==> config.mk <==
export PLATFORM = asap7
export DESIGN_NAME = mult_div_sequencer
export DESIGN_NICKNAME = d
export VERILOG_FILES = /design/src/rtl/mult_div_sequencer.sv
export SDC_FILE = /design/constraint.sdc
export NUM_CORES = 1
export LEC_CHECK = 0
export BUFFER_PORTS_ARGS = -buffer_cell BUFx2_ASAP7_75t_R
export CORE_AREA = 1 1 28.9 29.1
export CORNER = BC
export CTS_CLUSTER_SIZE = 30
export DETAILED_ROUTE_END_ITERATION = 6
export DIE_AREA = 0 0 29.9 30.1
export RECOVER_POWER = 100
export SLEW_MARGIN = 10
export SYNTH_ARGS = -nofsm -noshare
export SYNTH_HDL_FRONTEND = slang
export SYNTH_SLANG_ARGS = --single-unit
==> constraint.sdc <==
# times in ps, capacitances in fF
create_clock -name clock__i -period 500 [get_ports clock__i]
set_input_delay 50 -clock clock__i [delete_from_list [all_inputs] [get_ports clock__i]]
set_output_delay 50 -clock clock__i [all_outputs]
set_load 0.5 [all_outputs]
==> src/rtl/mult_div_sequencer.sv <==
// Iterative radix-2 multiply/divide unit that owns HI/LO, serves MFHI/MFLO/MTHI/MTLO
// and stalls the EX stage while an operation is in flight.
module mult_div_sequencer #(
    parameter int WIDTH = 32
) (
    input  logic             clock__i,
    input  logic             reset_n__i,
    input  logic             Valid__i,
    input  logic [5:0]       Function__i,
    input  logic [WIDTH-1:0] OperandA__i,
    input  logic [WIDTH-1:0] OperandB__i,
    input  logic             Flush__i,
    output logic [WIDTH-1:0] Result__o,
    output logic [WIDTH-1:0] Hi__o,
    output logic [WIDTH-1:0] Lo__o,
    output logic             Busy__o,
    output logic             Done__o,
    output logic             Stall__o
);

    localparam int CW = (WIDTH > 1) ? $clog2(WIDTH) : 1;

    localparam logic [5:0] FN_MFHI  = 6'b010000;
    localparam logic [5:0] FN_MTHI  = 6'b010001;
    localparam logic [5:0] FN_MTLO  = 6'b010011;
    localparam logic [5:0] FN_MULT  = 6'b011000;
    localparam logic [5:0] FN_MULTU = 6'b011001;
    localparam logic [5:0] FN_DIV   = 6'b011010;
    localparam logic [5:0] FN_DIVU  = 6'b011011;

    localparam logic [1:0] ST_IDLE   = 2'd0;
    localparam logic [1:0] ST_RUN    = 2'd1;
    localparam logic [1:0] ST_FINISH = 2'd2;

    logic [1:0]         state_q,  state_d;
    logic [CW-1:0]      count_q,  count_d;
    logic [2*WIDTH-1:0] acc_q,    acc_d;
    logic [WIDTH-1:0]   a_q,      a_d;
    logic [WIDTH-1:0]   b_q,      b_d;
    logic [WIDTH-1:0]   hi_q,     hi_d;
    logic [WIDTH-1:0]   lo_q,     lo_d;
    logic               is_div_q, is_div_d;
    logic               sign_a_q, sign_a_d;
    logic               sign_b_q, sign_b_d;
    logic               div0_q,   div0_d;
    logic               done_q,   done_d;

    logic               op_signed;
    logic               op_div;
    logic [WIDTH-1:0]   mag_a;
    logic [WIDTH-1:0]   mag_b;
    logic [WIDTH:0]     mul_sum;
    logic [WIDTH:0]     div_shift;
    logic [WIDTH:0]     div_diff;
    logic [2*WIDTH-1:0] mul_next;
    logic [2*WIDTH-1:0] div_next;
    logic [2*WIDTH-1:0] product;
    logic [WIDTH-1:0]   quotient;
    logic [WIDTH-1:0]   remainder;

    // Datapath: operand magnitudes, one shift-add / shift-subtract step, final sign fix-up.
    always_comb begin
        op_signed = ~Function__i[0];
        op_div    = Function__i[1];
        mag_a     = (op_signed && OperandA__i[WIDTH-1]) ? -OperandA__i : OperandA__i;
        mag_b     = (op_signed && OperandB__i[WIDTH-1]) ? -OperandB__i : OperandB__i;

        // Multiplier sits in the low half; the carry out of the add shifts back in on top.
        mul_sum   = {1'b0, acc_q[2*WIDTH-1:WIDTH]} + (acc_q[0] ? {1'b0, a_q} : '0);
        mul_next  = {mul_sum, acc_q[WIDTH-1:1]};

        // Remainder in the high half, dividend shifting out of the low half as quotient fills in.
        div_shift = acc_q[2*WIDTH-1:WIDTH-1];
        div_diff  = div_shift - {1'b0, b_q};
        div_next  = div_diff[WIDTH]
                  ? {div_shift[WIDTH-1:0], acc_q[WIDTH-2:0], 1'b0}
                  : {div_diff[WIDTH-1:0],  acc_q[WIDTH-2:0], 1'b1};

        product   = (sign_a_q ^ sign_b_q) ? -acc_q : acc_q;
        quotient  = (sign_a_q ^ sign_b_q) ? -acc_q[WIDTH-1:0] : acc_q[WIDTH-1:0];
        remainder = sign_a_q ? -acc_q[2*WIDTH-1:WIDTH] : acc_q[2*WIDTH-1:WIDTH];
    end

    always_comb begin
        // NOTE: every _d takes its _q value first, so no path through the case leaves a latch.
        state_d  = state_q;
        count_d  = count_q;
        acc_d    = acc_q;
        a_d      = a_q;
        b_d      = b_q;
        hi_d     = hi_q;
        lo_d     = lo_q;
        is_div_d = is_div_q;
        sign_a_d = sign_a_q;
        sign_b_d = sign_b_q;
        div0_d   = div0_q;
        done_d   = 1'b0;

        case (state_q)
            ST_IDLE: begin
                if (Valid__i && !Flush__i) begin
                    case (Function__i)
                        FN_MULT, FN_MULTU, FN_DIV, FN_DIVU: begin
                            a_d      = mag_a;
                            b_d      = mag_b;
                            sign_a_d = op_signed & OperandA__i[WIDTH-1];
                            sign_b_d = op_signed & OperandB__i[WIDTH-1];
                            is_div_d = op_div;
                            acc_d    = {{WIDTH{1'b0}}, (op_div ? mag_a : mag_b)};
                            count_d  = CW'(WIDTH - 1);
                            if (op_div && OperandB__i == '0) begin
                                // Divide by zero reports the raw dividend in HI.
                                div0_d  = 1'b1;
                                a_d     = OperandA__i;
                                state_d = ST_FINISH;
                            end else begin
                                div0_d  = 1'b0;
                                state_d = ST_RUN;
                            end
                        end
                        FN_MTHI: hi_d = OperandA__i;
                        FN_MTLO: lo_d = OperandA__i;
                        default: ;
                    endcase
                end
            end
            ST_RUN: begin
                if (Flush__i) begin
                    state_d = ST_IDLE;
                end else begin
                    acc_d   = is_div_q ? div_next : mul_next;
                    count_d = count_q - 1'b1;
                    if (count_q == '0) begin
                        state_d = ST_FINISH;
                    end
                end
            end
            ST_FINISH: begin
                state_d = ST_IDLE;
                if (!Flush__i) begin
                    done_d = 1'b1;
                    if (div0_q) begin
                        hi_d = a_q;
                        lo_d = '1;
                    end else if (is_div_q) begin
                        hi_d = remainder;
                        lo_d = quotient;
                    end else begin
                        hi_d = product[2*WIDTH-1:WIDTH];
                        lo_d = product[WIDTH-1:0];
                    end
                end
            end
            default: state_d = ST_IDLE;
        endcase
    end

    // NOTE: state updates use non-blocking assignments so every flop samples pre-edge values.
    always_ff @(posedge clock__i) begin
        if (!reset_n__i) begin
            state_q  <= ST_IDLE;
            count_q  <= '0;
            acc_q    <= '0;
            a_q      <= '0;
            b_q      <= '0;
            hi_q     <= '0;
            lo_q     <= '0;
            is_div_q <= 1'b0;
            sign_a_q <= 1'b0;
            sign_b_q <= 1'b0;
            div0_q   <= 1'b0;
            done_q   <= 1'b0;
        end else begin
            state_q  <= state_d;
            count_q  <= count_d;
            acc_q    <= acc_d;
            a_q      <= a_d;
            b_q      <= b_d;
            hi_q     <= hi_d;
            lo_q     <= lo_d;
            is_div_q <= is_div_d;
            sign_a_q <= sign_a_d;
            sign_b_q <= sign_b_d;
            div0_q   <= div0_d;
            done_q   <= done_d;
        end
    end

    assign Hi__o     = hi_q;
    assign Lo__o     = lo_q;
    assign Done__o   = done_q;
    assign Busy__o   = (state_q != ST_IDLE);
    assign Stall__o  = Valid__i & Busy__o;
    assign Result__o = (Function__i == FN_MFHI) ? hi_q : lo_q;

endmodule

==> metrics.cfg, run 1 <==
[critical_path]
worst_setup_path_end_kind = flip-flop
startpoint = is_div_q$_SDFFE_PN0P_
start_kind = flip-flop
crit_arrival_ps = 524
rr_endpoint = acc_q[3]$_SDFFE_PN0P_
worstRegToRegCells = 7
rrSetupSlack_ps = 38
cp-endpoint = acc_q[3]$_SDFFE_PN0P_
r2r_start = is_div_q$_SDFFE_PN0P_
crit_type = flip-flop to flip-flop
worstPathRequired_ps = 562
cp_max_fo = 59

[final_layout]
most-common-layout-cells = OA211x2 (243), AO21x1 (233), NAND2x1 (218)
final_common_cell = OA211x2
multiInputGateArea_um2 = 223
drive_above_1_share = 0.453
layout.cells.non_filler = 2947
syn_to_final_growth_pct = 4.39
seq_area_um2 = 59.5
post-route-cell-area_um2 = 321
final_core_util = 0.415
nets = 2758
fill_cells = 3881
n_antenna_cell = 0

[synth]
ys_seq_area_frac = 0.193
synthCells = 2672
synth_cell_types = 44
async_reset_ff_frac = 0
synth_flop_cell = DFFHQNx1
netlist_area_um2 = 308
yosysWarnings = 1
ys_seq_elements = 204
syn_nets = 2748
avgSynthCellArea_um2 = 0.115

[grt]
grt_pass1_wl_um = 14000
track_usage = 0.125
grt_max_degree = 124
grt_pass1_vias = 22657
overflow = 0

[sta]
min_period_over_period = 0.923
finalSetupViolations = 0
timing.hold.ws_ps = 7.88
maxSlewHeadroom = -0.118
worst_slack_ps = 38.3
worst_pin_slew_ps = 358
finalSetupTns_ps = 0
min_period_ps = 462
skew_ps = 6.22
drv_slew = 101
rsz0062_at_grt = no
hold_viol = 0
fmax_mhz = 2170

[drt]
num_vias = 26728
first_pass_iters = 4
drt_wl_total_um = 9820
wire_per_inst_um = 3.33
postRouteAntennaNets = 0
route.detailed.drc = 0
initialDrtViolationCount = 738
vias_per_cell = 9.07

[clocking]
insertion_delay_ps = 66
cts_buffer_depth = 3
numCtsBuffers = 14
cts_resized = 0
cts_sinks = 204
cts_root_buffer = BUFx8
ctsHoldBuffers = 0
htreeDepth = 1
cts_tree = built
cts_setup_buffers = 0
clkTransAtPathRegs_ps = 15

[placement]
place_congestion = 0.634
dpl-instance-area_um2 = 316
portBuffers = 172
place_worst_setup_slack_ps = 80.1
dpl.hpwl_um = 7580
dpl.cell_count = 2924

[worst_hold_path]
whs_path_depth = 2
hold_path.class = input port to flip-flop

[floorplanning]
dieWidth_um = 29.9
dieHeight_um = 30.1
coreArea_um2 = 775
dieArea_um2 = 900
initial_core_util = 0.397
row_count = 103
num_io_pins = 173

[status]
status = finished, violations left
violations = capacitance limit, slew limit

[job]
cap_violations = 1

[power]
power.leakage_nw = 246
peakVddDrop_mv = 2.52
powerDensity_nw_per_um2 = 4810
total_power_mw = 1.55

[kinds of logic (layout without fill, tap and decap cells)]
kind of cell             Yosys count  after routing  synth area share
AND/OR/NAND/NOR                  843            843             0.247
buffers and inverters            433            450            0.0831
XOR/XNOR                         267            267             0.139
adder cells (fa/ha/maj)           28             28            0.0124
AO/OA/AOI/OAI                    897            897             0.325
flip-flops                       204            204             0.193
[critical path, cell delays in order (launching register included)]
cell and delay [ps]:
DFFHQNx1 38, BUFx6f 20, INVx2 117, BUFx2 89, NAND2x1 8, OA211x2 32, OR3x1 20, OA211x2 25
[metal layers]
layer  routed length (um)  part of all wire  track usage  vias up
M1                      -                 -            -     9492
M2                   3640              0.37        0.294    14895
M3                   4690              0.48        0.252     2122
M4                   1250              0.13       0.0414      213
M5                    222             0.023       0.0184        6
M6                     14            0.0014      0.00349        0
M7                      0                 0            0        -
[Yosys cell counts, types with 3 or more instances]
cell type	count	share of area
OAI22x1	12	0.0057
NAND2x1	219	0.062
DFFHQNx1	204	0.19
BUFx2	216	0.051
AO221x1	25	0.012
OA222x2	3	0.0017
AOI211x1	7	0.0040
XNOR2x2	203	0.11
AO32x1	58	0.022
NOR2x1	80	0.023
NOR3x1	4	0.0021
INVx1	210	0.030
OR4x1	31	0.010
XOR2x2	64	0.033
OA31x2	8	0.0057
OR2x2	63	0.018
AO21x1	233	0.066
AOI21x1	28	0.011
NAND3x1	3	0.0016
AO22x1	16	0.0068
AND3x1	105	0.030
MAJx2	26	0.011
OA21x2	177	0.059
AND5x1	18	0.0068
AO31x2	3	0.0023
BUFx3	5	0.0014
AND4x1	39	0.013
OAI21x1	50	0.019
AO222x2	5	0.0028
OA22x2	18	0.0085
OA211x2	243	0.092
AND2x2	158	0.045
AOI22x1	3	0.0014
OR5x1	9	0.0034
OR3x1	113	0.032
AOI221x1	3	0.0020
[worst min-delay path by stage]
stage	from	endpoint	slack [ps]
floorplan	a_q[29]$_SDFFE_PN0P_	a_q[29]$_SDFFE_PN0P_	46
global placement	Hi__o[1]$_SDFFE_PN0P_	Hi__o[1]$_SDFFE_PN0P_	49
detailed placement	Hi__o[1]$_SDFFE_PN0P_	Hi__o[1]$_SDFFE_PN0P_	50
CTS	OperandB__i[0]	b_q[0]$_SDFFE_PN0P_	5
global route	OperandB__i[0]	b_q[0]$_SDFFE_PN0P_	7
finish	OperandB__i[0]	b_q[0]$_SDFFE_PN0P_	8
[final cells by class]
class,instances,area share
Multi-Input combinational cell,2035,0.693
Sequential cell,204,0.185
Clock buffer,20,0.0160
Timing Repair Buffer,216,0.0517
Tap cell,258,0.0234
Clock inverter,3,0.00154
Inverter,211,0.0288
[registers in the layout, summed over array words and instances, names as in the netlist]
register  flops
b_q          32
Done__o       1
div0_q        1
Hi__o        32
acc_q        64
sign_a_q      1
a_q          32
Lo__o        32
state_q       2
is_div_q      1
sign_b_q      1
count_q       5
[power by group]
group | internal, mW | switching [mW]
Sequential | 0.623 | 0.00957
Combinational | 0.180 | 0.192
Clock | 0.289 | 0.252
Total | 1.09 | 0.454
No activity file was read; power rests on OpenSTA's default activity.
==> run 2: changes to the inputs <==
CAP_MARGIN = 20   (was default)
CORE_AREA = 2 2 29.9 30.1   (was 1 1 28.9 29.1)
DIE_AREA = 0 0 31.9 32.1   (was 0 0 29.9 30.1)
==> metrics.cfg, run 2 (synthesized netlist as in run 1, its figures left out) <==
[status]
status = finished, violations left
violations = capacitance limit, slew limit

[placement]
portBuffers = 172
dpl.hpwl_um = 7810
place_congestion = 0.632
dpl-instance-area_um2 = 316

[sta]
drv_slew = 101
finalSetupTns_ps = 0
hold_viol = 0
finalSetupViolations = 0
min_period_over_period = 0.937
maxSlewHeadroom = -0.105
skew_ps = 6.47
rsz0062_at_grt = no
min_period_ps = 468
timing.hold.ws_ps = 9.59
worst_pin_slew_ps = 354
fmax_mhz = 2130

[final_layout]
most-common-layout-cells = OA211x2 (243), AO21x1 (233), NAND2x1 (218)
multiInputGateArea_um2 = 223
n_antenna_cell = 0
final_core_util = 0.415
syn_to_final_growth_pct = 4.40
largest_reg_flops = 64
seq_area_um2 = 59.5
drive_above_1_share = 0.453
final_common_cell = OA211x2
fill_cells = 4047
post-route-cell-area_um2 = 321
nets = 2758
largest_register = acc_q

[grt]
overflow = 0
grt_pass1_wl_um = 14300
track_usage = 0.112
grt_max_degree = 123
grt_pass1_vias = 22503

[drt]
postRouteAntennaNets = 0
vias_per_cell = 9.01
wire_per_inst_um = 3.41
route.detailed.drc = 0
drt_wl_total_um = 10000
initialDrtViolationCount = 788
first_pass_iters = 6
num_vias = 26571

[clocking]
insertion_delay_ps = 66
cts_root_buffer = BUFx8
cts_setup_buffers = 0
clkTransAtPathRegs_ps = 14
cts_buffer_depth = 3
cts_sinks = 204
htreeDepth = 1
cts_tree = built
numCtsBuffers = 14

[critical_path]
worst_setup_path_end_kind = flip-flop
rrSetupSlack_ps = 32
crit_arrival_ps = 528
start_kind = flip-flop
worstPathRequired_ps = 559
cp_max_fo = 46
crit_type = flip-flop to flip-flop

[floorplanning]
dieArea_um2 = 1020
dieHeight_um = 32.1
initial_core_util = 0.398
row_count = 103
num_io_pins = 173
coreArea_um2 = 773
dieWidth_um = 31.9

[power]
total_power_mw = 1.57
power.leakage_nw = 246
powerDensity_nw_per_um2 = 4890
peakVddDrop_mv = 2.60

[worst_hold_path]
hold_path.class = input port to flip-flop

[job]
cap_violations = 1

-- run 2: final timing paths --
path	start	endpoint	cells past startpoint
min reg2reg	Hi__o[1]$_SDFFE_PN0P_	Hi__o[1]$_SDFFE_PN0P_	2
max reg2reg	acc_q[0]$_SDFFE_PN0P_	acc_q[60]$_SDFFE_PN0P_	11
max	acc_q[0]$_SDFFE_PN0P_	acc_q[60]$_SDFFE_PN0P_	11
min	OperandB__i[0]	b_q[0]$_SDFFE_PN0P_	2
-- run 2: per-layer routing --
layer / track usage / part of all wire / wire, um
M4: 0.0378 / 0.13 / 1320
M3: 0.222 / 0.47 / 4710
M7: 0 / 0 / 0
M5: 0.0173 / 0.025 / 256
M2: 0.267 / 0.37 / 3760
M6: 0 / 0 / 0
-- run 2: worst max-delay path: stages, from the launching register on --
cell and delay, ps:
DFFHQNx1 68, BUFx2 60, BUFx3 52, AO21x1 21, AO32x1 37, AND4x1 19
OR5x1 34, AND3x1 19, OR5x1 33, OA211x2 26, OA31x2 19, AO22x1 18
-- run 2: area by class of cell --
type,count,area share
inverters,211,0.0288
well taps,258,0.0234
repair buffers,216,0.0512
flip-flops and latches,204,0.185
clock buffers,21,0.0172
clock inverters,3,0.000908
multi-input cells,2035,0.693
-- run 2: through the flow --
| step | std cells | setup slack (ps) |
|---|---|---|
| 4_1_cts | 2948 | 89.6 |
| 3_5_place_dp | 2923 | 78.7 |
| 5_1_grt | 2948 | 36.7 |
| 2_1_floorplan | 2672 | 70.1 |
| 6_report | 2948 | 31.6 |
| 3_3_place_gp | 2922 | 82.4 |
-- run 2: power breakdown --
group / internal [mW] / total [mW] / switching, mW
combinational: 0.180 / 0.370 / 0.190
sequential: 0.623 / 0.633 / 0.00976
clock: 0.313 / 0.567 / 0.253
-- run 2: what timing repair did --
| action | 4_1_cts | 5_1_grt |
|---|---|---|
| hold buffers | 1 | 0 |
| endpoints found under the hold margin | 1 | 0 |
| resized for setup | 0 | 0 |
==> run 3: changes to the inputs <==
SETUP_SLACK_MARGIN = 10.0   (was default)
clock period = 410 ps   (was 500 ps; I/O delays follow)
==> metrics.cfg, run 3 (synthesized netlist as in run 1, its figures left out) <==
[critical_path]
cpLargestDelayFamily = compound AO/OA/AOI/OAI gates
crit_chain = BUFx6f, BUFx3, NOR2x1, XNOR2x2, AO32x1, AO32x1, AO221x1, NAND2x1, OA21x2, XNOR2x2, OA211x2, OAI22x1
start_kind = flip-flop
worstPathRequired_ps = 459
crit_buf_inv = 2
crit_arrival_ps = 450
crit_type = flip-flop to flip-flop
slowest_stage = DFFHQNx1
worst_setup_path_end_kind = flip-flop
cp_max_fo = 38
slowest_delay_ps = 64

[final_layout]
largest_reg_flops = 64
final_common_cell = OA211x2
nets = 2810
n_antenna_cell = 0
drive_above_1_share = 0.463
most-common-layout-cells = OA211x2 (243), AO21x1 (233), NAND2x1 (218)
largest_register = acc_q
syn_to_final_growth_pct = 5.93

[grt]
track_usage = 0.113
grt_max_degree = 82
grt_pass1_vias = 22792
overflow = 0
grt_pass1_wl_um = 14400

[drt]
first_pass_iters = 4
wire_per_inst_um = 3.38
postRouteAntennaNets = 0
drt_wl_total_um = 10100
route.detailed.drc = 0
initialDrtViolationCount = 711
vias_per_cell = 8.93
num_vias = 26791

[clocking]
clkTransAtPathRegs_ps = 13
cts_resized = 0
cts_root_buffer = BUFx8
insertion_delay_ps = 67
htreeDepth = 1
cts_sinks = 204
numCtsBuffers = 14
cts_tree = built
cts_buffer_depth = 3

[sta]
hold_viol = 0
rsz0062_at_grt = no
finalSetupTns_ps = 0
worst_pin_slew_ps = 270
maxSlewHeadroom = 0.155
worst_slack_ps = 9.65
fmax_mhz = 2500
finalSetupViolations = 0
min_period_over_period = 0.976
drv_slew = 0
min_period_ps = 400
skew_ps = 6.80

[placement]
dpl.hpwl_um = 7980
place_congestion = 0.628
portBuffers = 172
place_worst_setup_slack_ps = 16.2

[floorplanning]
dieArea_um2 = 1020
row_count = 103
initial_core_util = 0.398
num_io_pins = 173
dieWidth_um = 31.9
coreArea_um2 = 773
dieHeight_um = 32.1

[job]
cap_violations = 0

[power]
power.leakage_nw = 253
powerDensity_nw_per_um2 = 5930
peakVddDrop_mv = 2.95
total_power_mw = 1.93

[worst_hold_path]
hold_path.class = input port to flip-flop

[status]
status = completed

[run 3: layer usage]
layer	wire length [um]	vias to the layer above	GRT usage	part of all wire
M6	0	0	0	0
M5	193	0	0.0137	0.019
M3	4920	2100	0.231	0.49
M7	0	-	0	0
M4	1320	189	0.0395	0.13
M2	3700	14906	0.262	0.37
M1	-	9596	-	-
[run 3: stage by stage]
step           cell area [um^2]  hold WS (ps)  utilization  std cells
2_1_floorplan               308          46.4            -       2672
3_3_place_gp                321          48.5        0.415       2975
3_5_place_dp                321          49.6        0.415       2975
4_1_cts                     327          7.22        0.422       2999
5_1_grt                     326          7.22        0.421       2999
6_report                    326          11.2        0.421       2999
[run 3: timing repair]
item | in CTS | in global routing
hold buffers | 1 | 0
setup buffers | 0 | 0
endpoints found under the hold margin | 1 | 0
[run 3: area by class of cell]
cell class,count,area (um^2)
Clock buffer,21,5.54
Clock inverter,2,0.481
Fill cell,4040,447
Inverter,211,9.24
Multi-Input combinational cell,2035,223
Sequential cell,204,59.5
Tap cell,258,7.52
Timing Repair Buffer,268,21.0
[run 3: power breakdown]
group	internal, mW	switching, mW
logic	0.226	0.239
registers	0.759	0.0115
clock network	0.383	0.313
total	1.37	0.564
[run 3: final timing paths]
check	start	endpoint	depth (start not counted)	slack, ps
hold reg to reg	Hi__o[1]$_SDFFE_PN0P_	Hi__o[1]$_SDFFE_PN0P_	2	50
setup reg to reg	acc_q[0]$_SDFFE_PN0P_	acc_q[61]$_SDFFE_PN0P_	12	10
hold / removal	OperandA__i[0]	a_q[0]$_SDFFE_PN0P_	2	11
setup / recovery	acc_q[0]$_SDFFE_PN0P_	acc_q[61]$_SDFFE_PN0P_	12	10
[run 3: worst register-to-register path: cells and delay by family, from the launching register on]
kind / cells / stage delay (ps)
simple gates: 2 / 36
xor+xnor: 2 / 53
buf+inv: 2 / 93
compound gates: 6 / 139
flops: 1 / 64
